The PDK used here is IHP SG13G2 with a modified .lib file: the timing, capacitance and power values were changed, while the .lef, .gds and wire RC files are unchanged. All results below are for the modified .lib, and differ from what the original PDK gives.

**config.mk**
```make
export PLATFORM = ihp-sg13g2
export DESIGN_NAME = up_acc_core
export DESIGN_NICKNAME = d
export VERILOG_FILES = /design/src/rtl/up_core_pkg.sv /design/src/rtl/up_alu.sv /design/src/rtl/up_acc_core.sv
export SDC_FILE = /design/constraint.sdc
export NUM_CORES = 1
export LEC_CHECK = 0
export BUFFER_PORTS_ARGS = -buffer_cell sg13g2_buf_2
export CAP_MARGIN = 5
export CORE_MARGIN = 22
export CORE_UTILIZATION = 25
export DETAILED_ROUTE_END_ITERATION = 10
export LIB_FILES = /design/modified/sg13g2_stdcell_typ_1p20V_25C.lib
export PLACE_DENSITY_LB_ADDON = 0.15
export SYNTH_ARGS = -nofsm -noshare
export SYNTH_HDL_FRONTEND = slang
export SYNTH_SLANG_ARGS = --single-unit
```
**constraint.sdc**
```tcl
create_clock -name clock -period 3.8 [get_ports clock]
set_input_delay 0.38 -clock clock [delete_from_list [all_inputs] [get_ports clock]]
set_output_delay 0.38 -clock clock [all_outputs]
set_load 0.005 [all_outputs]
```
**src/rtl/up_core_pkg.sv**
```systemverilog
// up_core_pkg: opcode map, phase encodings and instruction-class helpers for up_acc_core.
package up_core_pkg;
  localparam logic [3:0] OP_JC    = 4'd0;
  localparam logic [3:0] OP_JNC   = 4'd1;
  localparam logic [3:0] OP_CMPI  = 4'd2;
  localparam logic [3:0] OP_CMPM  = 4'd3;
  localparam logic [3:0] OP_LIT   = 4'd4;
  localparam logic [3:0] OP_IN    = 4'd5;
  localparam logic [3:0] OP_LD    = 4'd6;
  localparam logic [3:0] OP_ST    = 4'd7;
  localparam logic [3:0] OP_JZ    = 4'd8;
  localparam logic [3:0] OP_JNZ   = 4'd9;
  localparam logic [3:0] OP_ADDI  = 4'd10;
  localparam logic [3:0] OP_ADDM  = 4'd11;
  localparam logic [3:0] OP_JMP   = 4'd12;
  localparam logic [3:0] OP_OUT   = 4'd13;
  localparam logic [3:0] OP_NANDI = 4'd14;
  localparam logic [3:0] OP_NANDM = 4'd15;
  localparam logic PH_FETCH = 1'b0;
  localparam logic PH_EXEC  = 1'b1;
  function automatic logic is_mem_op(input logic [3:0] op);
    return op inside {OP_CMPM, OP_LD, OP_ST, OP_ADDM, OP_NANDM};
  endfunction
  function automatic logic is_two_word(input logic [3:0] op);
    return is_mem_op(op) || (op inside {OP_JC, OP_JNC, OP_JZ, OP_JNZ, OP_JMP});
  endfunction
endpackage

```
**src/rtl/up_alu.sv**
```systemverilog
// up_alu: combinational ADD / CMP / NAND unit with per-op write enables for accu and flags.
module up_alu
  import up_core_pkg::*;
#(
  parameter int DATA_W = 4
) (
  input  logic [DATA_W-1:0] a,
  input  logic [DATA_W-1:0] b,
  input  logic [3:0]        opcode,
  output logic [DATA_W-1:0] result,
  output logic              c_out,
  output logic              z_out,
  output logic              c_we,
  output logic              z_we,
  output logic              acc_we
);
  logic [DATA_W:0] sum;
  logic add, cmp, nd;
  always_comb begin
    sum    = {1'b0, a} + {1'b0, b};
    add    = opcode inside {OP_ADDI, OP_ADDM};
    cmp    = opcode inside {OP_CMPI, OP_CMPM};
    nd     = opcode inside {OP_NANDI, OP_NANDM};
    result = add ? sum[DATA_W-1:0] : ~(a & b);
    c_out  = add ? sum[DATA_W] : (a >= b);
    z_out  = cmp ? (a == b) : (result == '0);
    c_we   = add | cmp;
    z_we   = add | cmp | nd;
    acc_we = add | nd;
  end
endmodule

```
**src/rtl/up_acc_core.sv**
```systemverilog
// up_acc_core: two-phase accumulator uP core; define UP_CORE_WAIT_EN to add mem_ready wait states on memory ops.
module up_acc_core
  import up_core_pkg::*;
#(
  parameter int DATA_W = 4,
  parameter int ADDR_W = 12,
  parameter int OP_W   = 4
) (
  input  logic                   clock,
  input  logic                   reset,
`ifdef UP_CORE_WAIT_EN
  input  logic                   mem_ready,
`endif
  input  logic [OP_W+DATA_W-1:0] program_word,
  output logic [ADDR_W-1:0]      pc,
  output logic                   phase,
  output logic [OP_W-1:0]        instr,
  output logic [DATA_W-1:0]      oprnd,
  output logic [DATA_W-1:0]      accu,
  output logic                   c_flag,
  output logic                   z_flag,
  output logic [DATA_W-1:0]      data_bus,
  output logic [ADDR_W-1:0]      ram_addr,
  output logic [DATA_W-1:0]      ram_wdata,
  output logic                   ram_we,
  input  logic [DATA_W-1:0]      ram_rdata,
  input  logic [DATA_W-1:0]      pushbuttons,
  output logic [DATA_W-1:0]      out_port
);
  logic [2*DATA_W+OP_W-1:0] wide;
  logic [ADDR_W-1:0] target, pc_inc;
  logic [DATA_W-1:0] op_b, alu_res;
  logic exec, two_word, mem_op, taken, stall;
  logic alu_c, alu_z, c_we, z_we, acc_we;
  up_alu #(.DATA_W(DATA_W)) u_alu (
    .a(accu), .b(op_b), .opcode(instr), .result(alu_res),
    .c_out(alu_c), .z_out(alu_z), .c_we(c_we), .z_we(z_we), .acc_we(acc_we)
  );
  // The second word of a two-word op is read at the already-incremented pc.
  assign wide      = {oprnd, program_word};
  assign target    = wide[ADDR_W-1:0];
  assign pc_inc    = pc + ADDR_W'(1);
  assign exec      = phase == PH_EXEC;
  assign two_word  = is_two_word(instr);
  assign mem_op    = is_mem_op(instr);
  assign op_b      = mem_op ? ram_rdata : oprnd;
  assign ram_addr  = (exec && mem_op) ? target : '0;
  assign ram_wdata = accu;
  assign ram_we    = exec && instr == OP_ST;
`ifdef UP_CORE_WAIT_EN
  assign stall = exec && mem_op && !mem_ready;
`else
  assign stall = 1'b0;
`endif
  always_comb begin
    taken = (instr == OP_JC && c_flag) || (instr == OP_JNC && !c_flag) ||
            (instr == OP_JZ && z_flag) || (instr == OP_JNZ && !z_flag) || instr == OP_JMP;
    data_bus = !exec ? '0 :
               mem_op ? (instr == OP_ST ? accu : ram_rdata) :
               instr == OP_IN ? pushbuttons :
               instr == OP_OUT ? accu :
               two_word ? '0 : oprnd;
  end
  always_ff @(posedge clock) begin
    if (reset) begin
      pc       <= '0;
      phase    <= PH_FETCH;
      instr    <= '0;
      oprnd    <= '0;
      accu     <= '0;
      c_flag   <= 1'b0;
      z_flag   <= 1'b0;
      out_port <= '0;
    end else if (!exec) begin
      {instr, oprnd} <= program_word;
      pc             <= pc_inc;
      phase          <= PH_EXEC;
    end else if (!stall) begin
      phase    <= PH_FETCH;
      pc       <= (two_word && taken) ? target : two_word ? pc_inc : pc;
      accu     <= acc_we ? alu_res :
                  instr == OP_LIT ? oprnd :
                  instr == OP_IN ? pushbuttons :
                  instr == OP_LD ? ram_rdata : accu;
      c_flag   <= c_we ? alu_c : c_flag;
      z_flag   <= z_we ? alu_z : z_flag;
      out_port <= instr == OP_OUT ? accu : out_port;
    end
  end
endmodule

```
**ihp-sg13g2_excerpts/config.mk**
```make
# Some lines of ihp-sg13g2/config.mk
# A value set with ?= is a default, which the design's own settings replace.
export DONT_USE_CELLS += \
sg13g2_lgcp_1 \
sg13g2_sighold \
sg13g2_slgcp_1 \
sg13g2_dfrbp_2
export MIN_ROUTING_LAYER    ?= Metal2
export MAX_ROUTING_LAYER    ?= Metal5
```
**ihp-sg13g2_excerpts/tech.lef**
```lef
# Some lines of ihp-sg13g2/lef/sg13g2_tech.lef
LAYER Metal2
  TYPE ROUTING ;
  DIRECTION VERTICAL ;
  PITCH 0.48 ;
  WIDTH 0.20 ;
END Metal2
LAYER Metal3
  TYPE ROUTING ;
  DIRECTION HORIZONTAL ;
  PITCH 0.42 ;
  WIDTH 0.20 ;
END Metal3
LAYER Metal4
  TYPE ROUTING ;
  DIRECTION VERTICAL ;
  PITCH 0.48 ;
  WIDTH 0.20 ;
END Metal4
LAYER Metal5
  TYPE ROUTING ;
  DIRECTION HORIZONTAL ;
  PITCH 0.42 ;
  WIDTH 0.20 ;
END Metal5
# Some lines of ihp-sg13g2/lef/sg13g2_stdcell.lef
SITE CoreSite
  CLASS CORE ;
  SIZE 0.48 BY 3.78 ;
END CoreSite
```
**ihp-sg13g2_excerpts/setRC.tcl**
```tcl
# Some lines of ihp-sg13g2/setRC.tcl
# kohm/um and pF/um, for estimates until the routed wires are extracted.
set_layer_rc -layer Metal2 -resistance 2.53519E-03 -capacitance 1.69121E-04
set_layer_rc -layer Metal3 -resistance 1.54329E-03 -capacitance 1.82832E-04
set_layer_rc -layer Metal4 -resistance 6.31424E-04 -capacitance 1.66454E-04
set_layer_rc -layer Metal5 -resistance 6.84051E-04 -capacitance 8.57431E-05
set_wire_rc -signal -resistance 2.07259E-03 -capacitance 1.73072E-04
set_wire_rc -clock -resistance 2.48603E-03 -capacitance 1.44812E-04
```
**ihp-sg13g2_excerpts/modified/cells.lib**
```liberty
/* Modified .lib (not the original IHP SG13G2 values) */
/* Excerpt of the modified library that the flow read. Cells: for some kinds of gate, the type with
   the most instances after synthesis of run 1. Some cells of the worst setup path after synthesis
   of run 1 are included. Some of that path's arcs have their delay table, with only the index
   points near the path's slews and loads. Where several tables fit an arc's edges, the slowest sets
   its delay; tables that set no delay on this path are left out. The other tables are samples, cut
   to their first index points. Other cells, attributes and tables are omitted. */
/* /design/modified/sg13g2_stdcell_typ_1p20V_25C.lib (modified) */
library (sg13g2_stdcell_typ_1p20V_25C) {
  delay_model : table_lookup;
  capacitive_load_unit (1,pf);
  leakage_power_unit : "1pW";
  time_unit : "1ns";
  voltage_unit : "1V";
  nom_voltage : 1.2;
  power_lut_template (POWER_7x7ds1) {
    variable_1 : input_transition_time;
    variable_2 : total_output_net_capacitance;
  }
  lu_table_template (TIMING_DELAY_7x7ds1) {
    variable_1 : input_net_transition;
    variable_2 : total_output_net_capacitance;
  }
  power_lut_template (passive_POWER_7x1ds1) {
    variable_1 : input_transition_time;
  }
  cell (sg13g2_a21o_1) {
    area : 12.7008;
    pin (X) {
      direction : "output";
      function : "((A1*A2)+B1)";
      max_capacitance : 0.3;
      timing () {
        related_pin : "A1";
        timing_sense : positive_unate;
        timing_type : combinational;
        when : "!B1";
        cell_fall (TIMING_DELAY_7x7ds1) {
          index_1 ("0.0186, 0.0966");
          index_2 ("0.001, 0.0234");
          values ( \
            "0.0837485, 0.14166", \
            "0.110942, 0.169469" \
          );
        }
      }
    }
    pin (A1) {
      direction : "input";
      capacitance : 0.00353285;
      rise_capacitance : 0.00352297;
      fall_capacitance : 0.00354275;
    }
    pin (A2) {
      direction : "input";
      capacitance : 0.00364954;
      rise_capacitance : 0.00370681;
      fall_capacitance : 0.00359226;
    }
    pin (B1) {
      direction : "input";
      capacitance : 0.00342112;
      rise_capacitance : 0.00350475;
      fall_capacitance : 0.0033375;
    }
  }
  cell (sg13g2_a21oi_1) {
    area : 9.072;
    cell_leakage_power : 98.4502;
    pin (Y) {
      direction : "output";
      function : "!((A1*A2)+B1)";
      max_capacitance : 0.3;
      internal_power () {
        related_pin : "B1";
        rise_power (POWER_7x7ds1) {
          index_1 ("0.0186, 0.0966, 0.174");
          index_2 ("0.001, 0.0234");
          values ( \
            "0.00213864, 0.00256534", \
            "0.00208195, 0.00232801", \
            "0.00222881, 0.00225501" \
          );
        }
      }
    }
    pin (A1) {
      direction : "input";
      capacitance : 0.0039181;
      rise_capacitance : 0.0038817;
      fall_capacitance : 0.0039545;
    }
    pin (A2) {
      direction : "input";
      capacitance : 0.00396434;
      rise_capacitance : 0.00402457;
      fall_capacitance : 0.00390411;
    }
    pin (B1) {
      direction : "input";
      capacitance : 0.00374178;
      rise_capacitance : 0.00383344;
      fall_capacitance : 0.00365013;
    }
  }
  cell (sg13g2_and2_1) {
    area : 9.072;
    cell_leakage_power : 103.208;
    pin (X) {
      direction : "output";
      function : "(A*B)";
      max_capacitance : 0.3;
      timing () {
        related_pin : "B";
        timing_sense : positive_unate;
        timing_type : combinational;
        cell_rise (TIMING_DELAY_7x7ds1) {
          index_1 ("0.0186, 0.0966");
          index_2 ("0.001, 0.0234");
          values ( \
            "0.071573, 0.141104", \
            "0.1028, 0.173128" \
          );
        }
      }
    }
    pin (A) {
      direction : "input";
      capacitance : 0.00231373;
      rise_capacitance : 0.00231538;
      fall_capacitance : 0.00231207;
    }
    pin (B) {
      direction : "input";
      capacitance : 0.00230787;
      rise_capacitance : 0.00235644;
      fall_capacitance : 0.00225929;
    }
  }
  cell (sg13g2_buf_1) {
    area : 7.2576;
    cell_leakage_power : 105.904;
    pin (X) {
      direction : "output";
      function : "A";
      max_capacitance : 0.3;
    }
    pin (A) {
      direction : "input";
      capacitance : 0.00194652;
      rise_capacitance : 0.00197175;
      fall_capacitance : 0.00192128;
    }
  }
  cell (sg13g2_buf_8) {
    area : 23.5872;
    pin (X) {
      direction : "output";
      function : "A";
      max_capacitance : 2.4;
      timing () {
        related_pin : "A";
        timing_sense : positive_unate;
        timing_type : combinational;
        cell_rise (TIMING_DELAY_7x7ds1) {
          index_1 ("0.0186, 0.0966");
          index_2 ("0.001, 0.1872, 0.312");
          values ( \
            "0.0581052, 0.133859, 0.179481", \
            "0.0974256, 0.174403, 0.21987" \
          );
        }
      }
    }
    pin (A) {
      direction : "input";
      capacitance : 0.00736657;
      rise_capacitance : 0.00748961;
      fall_capacitance : 0.00724354;
    }
  }
  cell (sg13g2_dfrbpq_1) {
    area : 48.9888;
    cell_leakage_power : 265.468;
    pin (Q) {
      direction : "output";
      function : "IQ";
      max_capacitance : 0.3;
      timing () {
        related_pin : "CLK";
        timing_sense : non_unate;
        timing_type : rising_edge;
        cell_rise (TIMING_DELAY_7x7ds1) {
          index_1 ("0.0186, 0.0966, 0.174");
          index_2 ("0.001, 0.0234");
          values ( \
            "0.106292, 0.150658", \
            "0.13184, 0.176597", \
            "0.149295, 0.19397" \
          );
        }
      }
    }
    pin (CLK) {
      direction : "input";
      capacitance : 0.00307434;
      rise_capacitance : 0.00329598;
      fall_capacitance : 0.00281577;
      internal_power () {
        rise_power (passive_POWER_7x1ds1) {
          index_1 ("0.0186, 0.0966");
          values ( \
            "0.00729089, 0.00703593" \
          );
        }
      }
    }
    pin (D) {
      direction : "input";
      capacitance : 0.00157578;
      rise_capacitance : 0.00156458;
      fall_capacitance : 0.00158699;
    }
    pin (RESET_B) {
      direction : "input";
      capacitance : 0.00564619;
      rise_capacitance : 0.00565721;
      fall_capacitance : 0.005637;
    }
    ff (IQ,IQN) {
      clear : "RESET_B'";
      clocked_on : "CLK";
      next_state : "D";
    }
  }
  cell (sg13g2_inv_1) {
    area : 5.4432;
    cell_leakage_power : 44.1022;
    pin (Y) {
      direction : "output";
      function : "!(A)";
      max_capacitance : 0.3;
      timing () {
        related_pin : "A";
        timing_sense : negative_unate;
        timing_type : combinational;
        cell_rise (TIMING_DELAY_7x7ds1) {
          index_1 ("0.0186, 0.0966, 0.174");
          index_2 ("0.001, 0.0234, 0.039");
          values ( \
            "0.01748, 0.0721624, 0.108916", \
            "0.0338584, 0.108272, 0.146491", \
            "0.0420404, 0.136876, 0.179551" \
          );
        }
      }
    }
    pin (A) {
      direction : "input";
      capacitance : 0.00344094;
      rise_capacitance : 0.00350304;
      fall_capacitance : 0.00337885;
    }
  }
  cell (sg13g2_mux2_1) {
    area : 18.144;
    cell_leakage_power : 219.242;
    pin (X) {
      direction : "output";
      function : "(!S*A0)+(S*A1)";
      max_capacitance : 0.3;
      timing () {
        related_pin : "A0";
        timing_sense : positive_unate;
        timing_type : combinational;
        cell_rise (TIMING_DELAY_7x7ds1) {
          index_1 ("0.0186, 0.0966, 0.174");
          index_2 ("0.001, 0.0234, 0.039");
          values ( \
            "0.0637652, 0.120764, 0.156591", \
            "0.0924288, 0.149696, 0.185601", \
            "0.111934, 0.169922, 0.205943" \
          );
        }
      }
    }
    pin (A0) {
      direction : "input";
      capacitance : 0.00272494;
      rise_capacitance : 0.00276655;
      fall_capacitance : 0.00268332;
    }
    pin (A1) {
      direction : "input";
      capacitance : 0.00282692;
      rise_capacitance : 0.00286836;
      fall_capacitance : 0.00278547;
    }
    pin (S) {
      direction : "input";
      capacitance : 0.0049493;
      rise_capacitance : 0.00499466;
      fall_capacitance : 0.00490395;
    }
  }
  cell (sg13g2_nand2_1) {
    area : 7.2576;
    cell_leakage_power : 39.8103;
    pin (Y) {
      direction : "output";
      function : "!(A*B)";
      max_capacitance : 0.3;
    }
    pin (A) {
      direction : "input";
      capacitance : 0.00285707;
      rise_capacitance : 0.00289836;
      fall_capacitance : 0.00281578;
    }
    pin (B) {
      direction : "input";
      capacitance : 0.00294834;
      rise_capacitance : 0.00306507;
      fall_capacitance : 0.0028316;
    }
  }
  cell (sg13g2_nand3_1) {
    area : 9.072;
    pin (Y) {
      direction : "output";
      function : "!(A*B*C)";
      max_capacitance : 0.3;
      timing () {
        related_pin : "B";
        timing_sense : negative_unate;
        timing_type : combinational;
        cell_fall (TIMING_DELAY_7x7ds1) {
          index_1 ("0.0186, 0.0966");
          index_2 ("0.001, 0.0234");
          values ( \
            "0.0634446, 0.224485", \
            "0.0943681, 0.265447" \
          );
        }
      }
    }
    pin (A) {
      direction : "input";
      capacitance : 0.00285097;
      rise_capacitance : 0.00288658;
      fall_capacitance : 0.00281536;
    }
    pin (B) {
      direction : "input";
      capacitance : 0.0029794;
      rise_capacitance : 0.00308376;
      fall_capacitance : 0.00287503;
    }
    pin (C) {
      direction : "input";
      capacitance : 0.00294938;
      rise_capacitance : 0.00306925;
      fall_capacitance : 0.00282951;
    }
  }
  cell (sg13g2_nor2_1) {
    area : 7.2576;
    cell_leakage_power : 64.6803;
    pin (Y) {
      direction : "output";
      function : "!(A+B)";
      max_capacitance : 0.3;
      timing () {
        related_pin : "A";
        timing_sense : negative_unate;
        timing_type : combinational;
        cell_rise (TIMING_DELAY_7x7ds1) {
          index_1 ("0.0186, 0.0966");
          index_2 ("0.001, 0.0234, 0.039");
          values ( \
            "0.049918, 0.205771, 0.312608", \
            "0.0780766, 0.242808, 0.350004" \
          );
        }
      }
    }
    pin (A) {
      direction : "input";
      capacitance : 0.00328393;
      rise_capacitance : 0.00325315;
      fall_capacitance : 0.00331471;
    }
    pin (B) {
      direction : "input";
      capacitance : 0.00315258;
      rise_capacitance : 0.00323219;
      fall_capacitance : 0.00307297;
    }
  }
  cell (sg13g2_o21ai_1) {
    area : 9.072;
    cell_leakage_power : 108.91;
    pin (Y) {
      direction : "output";
      function : "!((A1+A2)*B1)";
      max_capacitance : 0.3;
      timing () {
        related_pin : "A1";
        timing_sense : negative_unate;
        timing_type : combinational;
        cell_fall (TIMING_DELAY_7x7ds1) {
          index_1 ("0.0186, 0.0966, 0.174, 0.3294");
          index_2 ("0.001, 0.0234");
          values ( \
            "0.031513, 0.0961411", \
            "0.0497843, 0.120057", \
            "0.0611225, 0.140283", \
            "0.0757996, 0.173093" \
          );
        }
      }
      timing () {
        related_pin : "B1";
        timing_sense : negative_unate;
        timing_type : combinational;
        when : "(!A1 * A2)";
        cell_fall (TIMING_DELAY_7x7ds1) {
          index_1 ("0.0186, 0.0966, 0.174");
          index_2 ("0.001, 0.0234");
          values ( \
            "0.0207621, 0.0852863", \
            "0.0348967, 0.112135", \
            "0.0424024, 0.135087" \
          );
        }
      }
      internal_power () {
        related_pin : "B1";
        rise_power (POWER_7x7ds1) {
          index_1 ("0.0186, 0.0966");
          index_2 ("0.001, 0.0234, 0.039");
          values ( \
            "0.0017434, 0.00227209, 0.00226424", \
            "0.00158552, 0.00202911, 0.00206923" \
          );
        }
      }
    }
    pin (A1) {
      direction : "input";
      capacitance : 0.00357384;
      rise_capacitance : 0.00367203;
      fall_capacitance : 0.00347566;
    }
    pin (A2) {
      direction : "input";
      capacitance : 0.00354104;
      rise_capacitance : 0.00373919;
      fall_capacitance : 0.00334288;
    }
    pin (B1) {
      direction : "input";
      capacitance : 0.00340221;
      rise_capacitance : 0.0034976;
      fall_capacitance : 0.00330682;
    }
  }
  cell (sg13g2_or2_1) {
    area : 9.072;
    cell_leakage_power : 58.5964;
    pin (X) {
      direction : "output";
      function : "(A+B)";
      max_capacitance : 0.3;
      timing () {
        related_pin : "A";
        timing_sense : positive_unate;
        timing_type : combinational;
        cell_rise (TIMING_DELAY_7x7ds1) {
          index_1 ("0.0186, 0.0966");
          index_2 ("0.001, 0.0234");
          values ( \
            "0.0518574, 0.112554", \
            "0.086048, 0.147226" \
          );
        }
      }
    }
    pin (A) {
      direction : "input";
      capacitance : 0.00320937;
      rise_capacitance : 0.00319709;
      fall_capacitance : 0.00322165;
    }
    pin (B) {
      direction : "input";
      capacitance : 0.00298626;
      rise_capacitance : 0.00305365;
      fall_capacitance : 0.00291885;
    }
  }
  cell (sg13g2_tiehi) {
    area : 7.2576;
    cell_leakage_power : 43.5496;
    pin (L_HI) {
      direction : "output";
      function : "1";
    }
  }
  cell (sg13g2_xor2_1) {
    area : 14.5152;
    cell_leakage_power : 101.649;
    pin (X) {
      direction : "output";
      function : "(A^B)";
      max_capacitance : 0.3;
      timing () {
        related_pin : "A";
        timing_sense : non_unate;
        timing_type : combinational;
        cell_rise (TIMING_DELAY_7x7ds1) {
          index_1 ("0.0186, 0.0966, 0.174");
          index_2 ("0.001, 0.0234");
          values ( \
            "0.0411083, 0.133467", \
            "0.0611377, 0.156637", \
            "0.073395, 0.176141" \
          );
        }
      }
    }
    pin (A) {
      direction : "input";
      capacitance : 0.00574527;
      rise_capacitance : 0.00581365;
      fall_capacitance : 0.00567688;
    }
    pin (B) {
      direction : "input";
      capacitance : 0.00513561;
      rise_capacitance : 0.00521677;
      fall_capacitance : 0.00505445;
    }
  }
}
```
The following results are with the modified .lib, not the original.
# --- Word-level counts from Yosys, hierarchy flattened ---
# Cells that the tools add are included.
op_classes:
  n_addsub: 2
  order_cmp: 1
  eq_ne: 17
  muxes: 19
  n_bitwise: 5
  n_reduce_logical: 26
op_table:
  columns: ["operator", "n"]
  rows:
  - ["$mux 12", 4]
  - ["$mux 4", 12]
  - ["$eq 4x4->1 const B", 8]
  - ["$eq 4x3->1 const B", 4]
  - ["$add 12x1->12 const B", 1]
  - ["$reduce_bool 5->1", 2]
  - ["$eq 4x2->1 const B", 2]
  - ["$logic_not 4->1", 2]
  - ["$reduce_and 2->1", 4]
  - ["$logic_and 1x1->1", 7]
  - ["$reduce_bool 2->1", 3]
  - ["$add 4x4->5", 1]
  - ["$logic_or 1x1->1", 5]
  - ["$and 4x4->4", 1]
  - ["$eq 4x1->1 const B", 1]
  - ["$eq 4x4->1", 1]
  - ["$ge 4x4->1", 1]
  - ["$not 4->4", 1]
  - ["$reduce_bool 4->1", 1]
  - ["$mux 1", 3]
  - ["$ne 3x1->1 const B", 1]
  - ["$or 1x1->1", 3]
  - ["$logic_not 1->1", 2]
word_totals:
  register_bits: 31
  inputBits: 18
  out_inout_bits: 52
  wordCells: 78

# --- Longest topological paths before layout ---
# Gate-level depths: netlist of run 1.
logic_depth:
  word_depth: 9
  mapped_depth: 11
  depth_no_buf: 8

# --- Modules after synthesis ---
# Synthesis of run 1 repeated with hierarchy kept, for this count alone.
hier_totals:
  hier_cells: 350
  area_unflattened_um2: 4764.0
by_module_without_submodules:
  columns: ["module", "instances", "cells_per_inst", "area_each_um2", "seq_area_each_um2"]
  rows:
  - ["up_acc_core", 1, 278, 3980.3, 1518.7]
  - ["up_alu", 1, 72, 783.8, 0.0]

# --- Worst setup path after synthesis of run 1 ---
# OpenSTA, ideal clock, no wires.
synth_path:
  path_type: "input -> register"
  from: "in ram_rdata[0]"
  to: "reg z_flag"
  setup_ps: 82
  arrival_time_ps: 1270
  required_time_ps: 3718
  slack_ps: 2448
  stages: 10
  path_buffers: 2
  path_cell_list: "and2_1 -> o21ai_1 -> a21o_1 -> buf_8 -> o21ai_1 -> buf_8 -> a21o_2 -> nand3_1 -> a221oi_1 -> o21ai_1"
synth_between:
  elab_chain_len: 6
  word_cells_on_any_way: 8
  classes_between: "add/sub (1); eq/ne (1); mux (3); bitwise (2); reduce/logical (1)"
synth_lines:
  columns: ["element", "line", "source"]
  rows:
  - ["start: declaration", "up_acc_core.sv:26", "input logic [DATA_W-1:0] ram_rdata,"]
  - ["$mux 4 (*)", "up_acc_core.sv:46", "assign op_b = mem_op ? ram_rdata : oprnd;"]
  - ["parallel branches: the longest is 4 deep, another holds $add 4x4->5", null, null]
  - ["$mux 1 (*)", "up_alu.sv:26", "z_out = cmp ? (a == b) : (result == '0);"]
  - ["end signal: assignment", "up_acc_core.sv:86", "z_flag <= z_we ? alu_z : z_flag;"]
  - ["end: declaration", "up_acc_core.sv:21", "output logic z_flag,"]
# Every way passes the cells marked *.
# A chain may end at the register's enable or synchronous reset.

# --- Worst setup path after layout of run 1 ---
layout_path:
  from: "reg instr[0]"
  to: "out data_bus[1]"
layout_between:
  elab_chain_len: 8
  word_cells_on_any_way: 21
  classes_between: "eq/ne (11); mux (6); reduce/logical (4)"
layout_lines:
  columns: ["element", "line", "source"]
  rows:
  - ["start: declaration", "up_acc_core.sv:17", "output logic [OP_W-1:0] instr,"]
  - ["start signal: assignment", "up_acc_core.sv:75", "{instr, oprnd} <= program_word;"]
  - ["$eq 4x2->1, or another cell as far along", "up_core_pkg.sv:22", "return op inside {OP_CMPM, OP_LD, OP_ST, OP_ADDM, OP_NANDM};"]
  - ["$reduce_bool 5->1, on equally long branches", "up_core_pkg.sv:22, up_core_pkg.sv:25", null]
  - ["$logic_or 1x1->1", "up_core_pkg.sv:25", "return is_mem_op(op) || (op inside {OP_JC, OP_JNC, OP_JZ, OP_JNZ, OP_JMP});"]
  - ["$mux 4", "up_acc_core.sv:62", "two_word ? '0 : oprnd;"]
  - ["$mux 4", "up_acc_core.sv:61", "instr == OP_OUT ? accu :"]
  - ["$mux 4", "up_acc_core.sv:60", "instr == OP_IN ? pushbuttons :"]
  - ["$mux 4 (*)", "up_acc_core.sv:59", "mem_op ? (instr == OP_ST ? accu : ram_rdata) :"]
  - ["$mux 4 (*)", "up_acc_core.sv:58", "data_bus = !exec ? '0 :"]
  - ["end: declaration", "up_acc_core.sv:22", "output logic [DATA_W-1:0] data_bus,"]
# Mark *: on every way between the ends. The rest lies on a longest branch, timed or not.

# --- Cells and area after synthesis of run 1, for the excerpt's cell types ---
synth_cell_usage:
  columns: ["cell", "n", "total_area_um2"]
  rows:
  - ["o21ai_1", 49, 444.5]
  - ["nor2_1", 42, 304.8]
  - ["nand2_1", 41, 297.6]
  - ["a21oi_1", 40, 362.9]
  - ["dfrbpq_1", 31, 1518.7]
  - ["and2_1", 29, 263.1]
  - ["buf_1", 20, 145.2]
  - ["inv_1", 14, 76.2]
  - ["mux2_1", 11, 199.6]
  - ["nand3_1", 10, 90.7]
  - ["or2_1", 6, 54.4]
  - ["buf_8", 4, 94.3]
  - ["xor2_1", 3, 43.5]
  - ["a21o_1", 3, 38.1]
  - ["tiehi", 1, 7.3]
  - ["other types (18)", 100, 1077.1]
  - ["total", 404, 5018.0]

# --- Cell delays on the worst setup path before layout of run 1 ---
# OpenSTA, ideal clock, no wires.
synth_launch:
  path_type: "input -> register"
  input_arrival_ns: 0.3800
synth_path_arcs:
  columns: ["cell", "pins", "edges", "input_slew_ns", "fanout", "load_pF", "arc_delay_ns"]
  rows:
  - ["and2_1", "B->X", "rise->rise", 0.0000, 1, 0.0035, 0.0719]
  - ["o21ai_1", "B1->Y", "rise->fall", 0.0295, 4, 0.0132, 0.0588]
  - ["a21o_1", "A1->X", "fall->fall", 0.0648, 1, 0.0072, 0.1161]
  - ["buf_8", "A->X", "fall->fall", 0.0367, 8, 0.0274, 0.0842]
  - ["o21ai_1", "A2->Y", "fall->rise", 0.0274, 1, 0.0075, 0.0733]
  - ["buf_8", "A->X", "rise->rise", 0.0759, 10, 0.0364, 0.1016]
  - ["a21o_2", "A2->X", "rise->rise", 0.0352, 4, 0.0142, 0.1090]
  - ["nand3_1", "B->Y", "rise->fall", 0.0436, 1, 0.0038, 0.0940]
  - ["a221oi_1", "B1->Y", "fall->rise", 0.0805, 1, 0.0037, 0.1282]
  - ["o21ai_1", "A1->Y", "rise->fall", 0.1056, 1, 0.0016, 0.0530]
synth_path_end:
  arrival_time_ns: 1.2699
  required_time_ns: 3.7183
  slack_ns: 2.4484

The following results are with the modified .lib, not the original.
==> run metrics, run 1 <==
flip-flop and latch count after synthesis 31; ANT cells 0; kind of cell adding the most delay to the critical path buffers and inverters; tap cells 0; total number of vias 3101; slowest CP cell buf_1; Die ar. 34500 sq um; RSZ-0062 raised after global routing no; final period utilization 50.2%; WHS Path Cells 2; FP Rows 37; pins over their fanout limit 0; non-filler cells, final 514; CP Capture Type output pin; Max-slew headroom 77.1%; commonest non-fill, non-tap cell in the layout buf_2; RR Endpoint z_flag; CTS root buf buf_8; Mean Syn Cell Area 12.4 sq um; Clock Latency Late Sink 170 ps; final setup TNS 0 ps; most used cell, CP buf_1; simple logic cell fraction of the synthesized area 31.9%; Placer Congestion 0.494; largest family of logic cells by synthesized area simple AND/OR/NAND/NOR gates; CP Cell Sequence buf_1 > buf_1 > buf_1 > and2_1 > o21ai_1 > nor3_1 > a221oi_1 > o21ai_1 > and2_1 > buf_2; Final Critical Period 1910 ps; dpl hpwl 11.7 mm; Worst Min Path Start pc[11]; status completed; drt first pass iters 4; TritonCTS Buffers 9; drt via density 6.03; CTS tree done; Final Net Count 533; Cells after Synth 404; die width 186 um; Min-Delay Path Class register to register; largest net degree at the start of global routing 9; R2R depth 10; share of cells above drive strength 1 16.7%; Setup Viol. Count Final 0; Metal4 Wirelength 201 um; initial core utilization 25.3%; worst r2r src instr[0]; DRT Wirelength 14.6 mm; Crit Path Class register to output pin; 1st-iter DRT viols 130; Peak VDD IR 2.49 mV; worst slew pin tran 575 ps; Clock Skews 3.86 ps; core area 19800 sq um; mapped cell area 5020 sq um; f_max 0.524 GHz; initial antenna violation count 0; routed wl Metal3 7.08 mm; Post-route DRC 0; remaining antenna violation count after routing 0; Min-Delay Endpoint pc[11]; Crit path buffers/inverters 4; number of global-route vias before repair 3122; H-tree depth 3; MaxCap Viol Count 0; DIE HEIGHT 186 um; Sink Count 31; Synth cell types 33; GRT overflow 0; r2r setup slk 1990 ps; Critical Path AT 1530 ps; critical path required time 3420 ps; post-synthesis sequential area ratio 30.3%; area grow syn2layout 19.6%; CP startpoint kind register; all-layer global routing usage 5.65%; clock buffer depth 2; Post CTS Setup Buffer Count 0; first-pass GRT wire length 21.5 mm; warnings from Yosys 1; count of input and output buffers 69; # resized after CTS 0; final hold violation count 0; post-synthesis mux area share 3.98%; placed instance count 504; CTS Hold Bufs 0; final slew viol count 0; Worst-path clk slew 30 ps; Hold Slack 236 ps; leakage power 657 nW; IO Pins 70; Metal2 wire length 7.32 mm; post-synthesis compound-gate area fraction 24.3%; max incr delay on CP 210 ps; most frequent cells in the layout 69 x buf_2, 49 x o21ai_1, 42 x nor2_1; XOR/XNOR Fraction of Synth Area 1.16%; crit-path max FO 8; detailed-route wire length per cell 28.4 um; Power Dens Cells 113 nW/um^2
-- sequential cells by signal, indices dropped and copies added, names as in the netlist --
signal and cells:
accu 4, c_flag 1, instr 4, oprnd 4, out_port 4, pc 12
phase 1, z_flag 1
-- Yosys cell counts --
| master | n | share of area (%) |
|---|---|---|
| a21o_1 | 3 | 0.76 |
| a21o_2 | 1 | 0.29 |
| a21oi_1 | 40 | 7.2 |
| a221oi_1 | 12 | 3.5 |
| a22oi_1 | 17 | 3.7 |
| and2_1 | 29 | 5.2 |
| and3_1 | 1 | 0.25 |
| buf_1 | 20 | 2.9 |
| buf_2 | 8 | 1.4 |
| buf_4 | 2 | 0.58 |
| buf_8 | 4 | 1.9 |
| dfrbpq_1 | 31 | 30 |
| inv_1 | 14 | 1.5 |
| mux2_1 | 11 | 4.0 |
| nand2_1 | 41 | 5.9 |
| nand2_2 | 1 | 0.22 |
| nand2b_1 | 12 | 2.2 |
| nand2b_2 | 1 | 0.29 |
| nand3_1 | 10 | 1.8 |
| nand3b_1 | 2 | 0.51 |
| nand4_1 | 3 | 0.65 |
| nor2_1 | 42 | 6.1 |
| nor2b_1 | 13 | 2.4 |
| nor2b_2 | 3 | 0.76 |
| nor3_1 | 20 | 3.6 |
| nor4_1 | 1 | 0.22 |
| nor4_2 | 1 | 0.43 |
| o21ai_1 | 49 | 8.9 |
| or2_1 | 6 | 1.1 |
| or3_1 | 1 | 0.25 |
| tiehi | 1 | 0.14 |
| xnor2_1 | 1 | 0.29 |
| xor2_1 | 3 | 0.87 |
-- final cells by class --
| cell class | count | area, sq um |
|---|---|---|
| sequential | 31 | 1520 |
| fill | 1412 | 13800 |
| inverter | 14 | 76.2 |
| multi-input combinational | 324 | 3080 |
| timing repair buffer | 104 | 880 |
| tie | 31 | 225 |
| clock buffer | 10 | 227 |
-- per-stage QoR --
stage / instance area (sq um) / power (mW) / setup slack [ps] / utilization (%)
finish: 6000 / 0.676 / 1890 / 30.3
global route: 6000 / 0.712 / 1760 / 30.3
CTS: 6000 / 0.683 / 1880 / 30.3
detailed placement: 5780 / 0.457 / 2010 / 29.2
global placement: 5780 / 0.458 / 2080 / 29.2
floorplan: 5240 / 0.411 / 2450 / -
-- power breakdown --
part	switching [mW]	total, mW	internal [mW]
sequential	0.0158	0.319	0.303
clock	0.106	0.222	0.115
combinational	0.0892	0.136	0.0466
total	0.211	0.676	0.465
-- worst reg2reg max path: stages, from the launching register on --
cell and delay [ps]:
dfrbpq_1 150, buf_1 200, buf_1 220, o21ai_1 120
a21o_1 200, o21ai_1 140, buf_1 210, a21o_2 160
nand3_1 110, a221oi_1 170, o21ai_1 60
-- cell families (layout without fill, tap and decap cells) --
group | count (synthesis) | in the layout
simple gates | 187 | 187
buf+inv | 48 | 128
xor+xnor | 4 | 4
mux | 11 | 11
other cells | 1 | 31
flops | 31 | 31
compound gates | 122 | 122
-- metal layers --
metal | global-route usage, % | vias up | part of all wire, %
Metal5 | 0 | - | 0
Metal4 | 0 | 0 | 1.4
Metal3 | 9.92 | 35 | 48
Metal2 | 13.0 | 1454 | 50
Metal1 | - | 1612 | -
-- worst max path at each step --
stage	to	slack, ps	cells after the start	from
after global routing	data_bus[1]	1760	10	instr[0]
after detailed placement	z_flag	2010	10	instr[0]
after floorplan	z_flag	2450	10	ram_rdata[0]
after global placement	z_flag	2080	11	instr[0]
after CTS	data_bus[1]	1880	10	instr[0]
final	data_bus[1]	1890	10	instr[0]
Note: power is estimated with default switching activity, not from simulation.
==> inputs of run 2 (changes only) <==
- ABC_AREA: unset -> 1
- clock period: 3.8 -> 1.6 ns (I/O delays scaled with it)
The following results are with the modified .lib, not the original.
==> run metrics, run 2 <==
CP Launch Point instr[0] (unchanged); flip-flop and latch count after synthesis 31 (unchanged); Comb pwr share 20.4% (was 20.1%); die width 174 um (was 186 um); critical path required time 1440 ps (was 3420 ps); r2r setup slk 160 ps (was 1990 ps); GRT overflow 0 (unchanged); RR Endpoint pc[11] (was z_flag); Peak VDD IR 6.61 mV (was 2.49 mV); final hold violation count 0 (unchanged); most flop-heavy register pc (unchanged); clock network fraction of total power 25.2% (was 32.8%); Min-Delay Path Class input port to register (was register to register); Max-slew headroom 90.4% (was 77.1%); initial core utilization 25.4% (was 25.3%); CTS Hold Bufs 0 (unchanged); cell accounting for the most synthesized area dfrbpq_1 (unchanged); Final Critical Period 1450 ps; total number of vias 2611 (was 3101); Synth cell types 26 (was 33); H-tree depth 3 (unchanged); post-synthesis sequential area ratio 35.9% (was 30.3%); CP Cell Sequence nor2_1 > nor2b_1 > nor2_1 > inv_1 > o21ai_1 > a221oi_1 > nor2_1 > buf_2 (was buf_1 > buf_1 > buf_1 > and2_1 > o21ai_1 > nor3_1 > a221oi_1 > o21ai_1 > and2_1 > buf_2); number of fill cells in the layout 1213 (was 1412); share of cells above drive strength 1 21.2% (was 16.7%); WHS Path Cells 3 (was 2); CTS tree done (unchanged); CTS root buf buf_4 (was buf_8); max incr delay on CP 190 ps (was 210 ps); warnings from Yosys 1 (unchanged); CP startpoint kind register (unchanged); 1st-iter DRT viols 109 (was 130); ANT cells 0 (unchanged); dpl hpwl 10.0 mm (was 11.7 mm); R2R depth 11 (was 10); worst r2r src pc[1] (was instr[0]); Cells after Synth 360 (was 404); status completed (unchanged); top cells by count, synth 78 x o21ai_1, 67 x inv_1, 42 x nand2_1 (was 49 x o21ai_1, 42 x nor2_1, 41 x nand2_1); DIE HEIGHT 174 um (was 186 um); Setup crit end data_bus[2] (was data_bus[1]); largest net degree at the start of global routing 9 (unchanged); Power Dens Cells 264 nW/um^2 (was 113 nW/um^2); Clock Skews 9.92 ps (was 3.86 ps); drt first pass iters 4 (unchanged); final setup TNS 0 ps (unchanged); final period utilization 90.9%; slowest CP cell nor2b_1 (was buf_1); leakage power 537 nW (was 657 nW); final slew viol count 0 (unchanged); worst slew pin tran 241 ps (was 575 ps); Post-route DRC 0 (unchanged); initial antenna violation count 0 (unchanged); crit-path max FO 6 (was 8); Placer Congestion 0.545 (was 0.494); area grow syn2layout 24.5% (was 19.6%); Setup Viol. Count Final 0 (unchanged); drt via density 5.47 (was 6.03); final core utilization 31.6% (was 30.3%); MaxCap Viol Count 0 (unchanged); count of input and output buffers 69 (unchanged); pins over their fanout limit 0 (unchanged); Sw Ratio 31.0% (was 31.2%); Area after DPL 5090 sq um (was 5780 sq um); most used cell, CP nor2_1 (was buf_1); final instance area 5270 sq um (was 6000 sq um); DRT Wirelength 12.0 mm (was 14.6 mm); Die ar. 30300 sq um (was 34500 sq um); number of global-route vias before repair 2636 (was 3122); TritonCTS Buffers 9 (unchanged); all-layer global routing usage 5.40% (was 5.65%); Clock Latency Late Sink 230 ps (was 170 ps); IO Pins 70 (unchanged); count leader, synth o21ai_1 (unchanged); clock buffer depth 2 (unchanged); mapped cell area 4230 sq um (was 5020 sq um); Sw Pwr 431 uW (was 211 uW); Mean Syn Cell Area 11.8 sq um (was 12.4 sq um); Worst-path clk slew 50 ps (was 30 ps); most frequent cells in the layout 78 x o21ai_1, 75 x buf_2, 67 x inv_1 (was 69 x buf_2, 49 x o21ai_1, 42 x nor2_1); internal power 960 uW (was 465 uW); detailed-route wire length per cell 25.2 um (was 28.4 um); Largest register FFs 12 (unchanged); FP Rows 34 (was 37); commonest non-fill, non-tap cell in the layout o21ai_1 (was buf_2); Critical Path AT 1290 ps (was 1530 ps); Reg power frac 54.4% (was 47.1%); CP Capture Type output pin (unchanged); Crit Path Class register to output pin (unchanged); synth top area cells dfrbpq_1 36%, o21ai_1 17%, inv_1 8.6% (was dfrbpq_1 30%, o21ai_1 8.9%, a21oi_1 7.2%); Sink Count 31 (unchanged); core area 16700 sq um (was 19800 sq um); Synth top area share 35.9% (was 30.3%); remaining antenna violation count after routing 0 (unchanged); first-pass GRT wire length 18.0 mm (was 21.5 mm); Final Net Count 496 (was 533); tap cells 0 (unchanged); top_reg_cell synth dfrbpq_1 (unchanged); RSZ-0062 raised after global routing no (unchanged); f_max 0.688 GHz
==> run 2: cell families after synthesis <==
kind of cell           share of synthesized area, %
XOR/XNOR                                       1.71
other                                         0.171
AO/OA/AOI/OAI                                  27.5
buffers and inverters                          12.3
flip-flops                                     35.9
AND/OR/NAND/NOR                                22.4
==> run 2: cell type report <==
class                           instances  area [sq um]  area share [%]
Multi-Input combinational cell        245          2200            41.8
Sequential cell                        31          1520            28.8
Timing Repair Buffer                   92           804            15.2
Inverter                               68           376            7.13
Tie cell                               31           225            4.27
Clock buffer                           10           145            2.75
==> run 2: what timing repair did <==
item	4_1_cts	5_1_grt
gates resized for setup	1	8
setup endpoints to repair	8	19
setup buffers	0	2
pin swaps	0	2
==> run 2: critical path, delay by kind of cell (launching register included) <==
family / cells / cell delay, ps
AND/OR/NAND/NOR: 4 / 530
buffers and inverters: 2 / 190
AO/OA/AOI/OAI: 2 / 180
flip-flops: 1 / 150
==> run 2: how the worst min path moves through the flow <==
| stage | to | start |
|---|---|---|
| after floorplan | pc[2] | pc[2] |
| after global placement | out_port[1] | out_port[1] |
| after detailed placement | pc[2] | pc[2] |
| after CTS | instr[0] | program_word[4] |
| after global routing | instr[0] | program_word[4] |
| final | instr[0] | program_word[4] |
==> run 2: power by group through the flow <==
stage | Combinational [mW] | Sequential, mW | Clock (mW)
final | 0.284 | 0.757 | 0.351
after global routing | 0.323 | 0.762 | 0.407
after CTS | 0.287 | 0.757 | 0.375
after detailed placement | 0.285 | 0.766 | 0
after global placement | 0.286 | 0.765 | 0
after floorplan | 0.184 | 0.758 | 0
==> run 2: metal layers <==
layer   GRT usage, %  vias up  routed length (um)
Metal2          13.0     1158                6210
Metal4             0        4                 209
Metal1             -     1396                   -
Metal3          9.05       53                5590
Metal5             0        -                  33
==> run 2: metrics by stage <==
step | setup WS, ps | hold WS (ps) | power (mW) | cells
after floorplan | 345 | 218 | 0.942 | 390
after global placement | 135 | 227 | 1.05 | 465
after detailed placement | 120 | 227 | 1.05 | 465
after CTS | 6.99 | 88.9 | 1.42 | 475
after global routing | 5.78 | 87.9 | 1.49 | 477
final | 146 | 105 | 1.39 | 477
==> inputs of run 3 (changes only) <==
- ABC_AREA: 1 -> unset
The following results are with the modified .lib, not the original.
==> run metrics, run 3 (synthesis results as in run 1) <==
leakage power 649 nW (was 537 nW); Peak VDD IR 3.37 mV (was 6.61 mV); Worst Min Path Start reset (was program_word[4]); post-route worst setup slack 89.2 ps (was 146 ps); total number of vias 3214 (was 2611); worst slew pin tran 267 ps (was 241 ps); Area after DPL 5920 sq um (was 5090 sq um); GRT overflow 0 (unchanged); IO Pins 70 (unchanged); Final Net Count 559 (was 496); drt first pass iters 4 (unchanged); share of cells above drive strength 1 18.1% (was 21.2%); f_max 0.662 GHz (was 0.688 GHz); Min-Delay Path Class input port to register (unchanged); ANT cells 0 (unchanged); count of input and output buffers 69 (unchanged); CP startpoint kind register (unchanged); pre-CTS WS 112 ps (was 120 ps); core area 19800 sq um (was 16700 sq um); area grow syn2layout 23.9% (was 24.5%); number of fill cells in the layout 1400 (was 1213); R2R depth 11 (unchanged); final period utilization 94.4% (was 90.9%); r2r setup slk 160 ps (about the same); TritonCTS Buffers 9 (unchanged); critical path required time 1440 ps (about the same); die width 186 um (was 174 um); Setup Viol. Count Final 0 (unchanged); commonest non-fill, non-tap cell in the layout buf_2 (was o21ai_1); number of global-route vias before repair 3309 (was 2636); Worst-path clk slew 30 ps (was 50 ps); clock buffer depth 2 (unchanged); DRT Wirelength 15.1 mm (was 12.0 mm); first-pass GRT wire length 22.8 mm (was 18.0 mm); final setup TNS 0 ps (unchanged); Clock Skews 6.19 ps (was 9.92 ps); tap cells 0 (unchanged); CTS root buf buf_8 (was buf_4); detailed-route wire length per cell 28.0 um (was 25.2 um); Sink Count 31 (unchanged); Critical Path AT 1350 ps (was 1290 ps); Largest register FFs 12 (unchanged); drt via density 5.95 (was 5.47); worst r2r src instr[0] (was pc[1]); CTS tree done (unchanged); initial antenna violation count 0 (unchanged); Min-Delay Endpoint out_port[2] (was instr[0]); 1st-iter DRT viols 142 (was 109); CP Capture Type output pin (unchanged); FP Rows 37 (was 34); Placer Congestion 0.492 (was 0.545); final instance area 6220 sq um (was 5270 sq um); final hold violation count 0 (unchanged); H-tree depth 3 (unchanged); RR Endpoint pc[2] (was pc[11]); RSZ-0062 raised after global routing yes (was no); final slew viol count 0 (unchanged); crit-path max FO 7 (was 6); WHS Path Cells 2 (was 3); Power Dens Cells 264 nW/um^2 (about the same); pins over their fanout limit 0 (unchanged); area of the multi-input gates 3080 sq um (was 2200 sq um); Die ar. 34500 sq um (was 30300 sq um); Max-slew headroom 89.4% (was 90.4%); Final Critical Period 1510 ps (was 1450 ps); Crit Path Class register to output pin (unchanged); Post-route DRC 0 (unchanged); all-layer global routing usage 5.92% (was 5.40%); Reg area 1520 sq um (about the same); largest net degree at the start of global routing 9 (unchanged); most flop-heavy register pc (unchanged); Clock Latency Late Sink 170 ps (was 230 ps); initial core utilization 25.3% (was 25.4%); dpl hpwl 11.9 mm (was 10.0 mm); CTS Hold Bufs 0 (unchanged); DIE HEIGHT 186 um (was 174 um); MaxCap Viol Count 0 (unchanged); remaining antenna violation count after routing 0 (unchanged); most frequent cells in the layout 79 x buf_2, 51 x buf_1, 49 x o21ai_1 (was 78 x o21ai_1, 75 x buf_2, 67 x inv_1); status completed (unchanged)
## run 3: changes by cell type in the layout (fill, tap and decap cells not counted), sizes merged, moves of 11 or more
cell,change
mux2,+11
nor3,+19
inv,-54
a22oi,+15
o21ai,-29
and2,+27
buf,+38
## run 3: how the worst max path moves through the flow
stage	startpoint	to
6_report	instr[2]	data_bus[1]
5_1_grt	instr[3]	accu[3]
4_1_cts	instr[1]	ram_addr[6]
3_5_place_dp	instr[2]	accu[3]
3_3_place_gp	instr[0]	pc[1]
2_1_floorplan	oprnd[0]	z_flag
## run 3: area by class of cell
cell class / count / area share [%]
timing repair buffer: 130 / 17.5
tie: 31 / 3.62
multi-input combinational: 324 / 49.6
clock buffer: 10 / 3.65
sequential: 31 / 24.4
inverter: 14 / 1.23
## run 3: where the power goes
part | switching [mW] | internal (mW)
Sequential | 0.0325 | 0.719
Clock | 0.270 | 0.274
Combinational | 0.224 | 0.118
Total | 0.527 | 1.11
## run 3: worst max-delay path: stages (launching register included)
cell and delay (ps):
dfrbpq_1 170, nand2b_2 180, buf_1 170, buf_1 170, nand3_1 90, o21ai_1 40, a221oi_1 150, o21ai_1 50
and2_1 70, buf_2 80
## run 3: routing by layer
layer	global-route usage (%)	up-vias	wire [um]
Metal3	10.2	39	7220
Metal5	0	-	0
Metal2	13.8	1514	7730
Metal4	0	0	169
Metal1	-	1661	-
## run 3: what timing repair did
item                                    in CTS  in global routing
resized for setup                            0                  5
setup buffers                                0                  7
endpoints found under the setup margin       0                 14
## run 3: metrics by stage
| stage | cells | utilization [%] | power (mW) | hold WS, ps |
|---|---|---|---|---|
| 2_1_floorplan | 434 | - | 0.975 | 216 |
| 3_3_place_gp | 523 | 29.9 | 1.10 | 232 |
| 3_5_place_dp | 523 | 29.9 | 1.10 | 228 |
| 4_1_cts | 533 | 31.1 | 1.66 | 161 |
| 5_1_grt | 540 | 31.4 | 1.75 | 161 |
| 6_report | 540 | 31.4 | 1.64 | 157 |
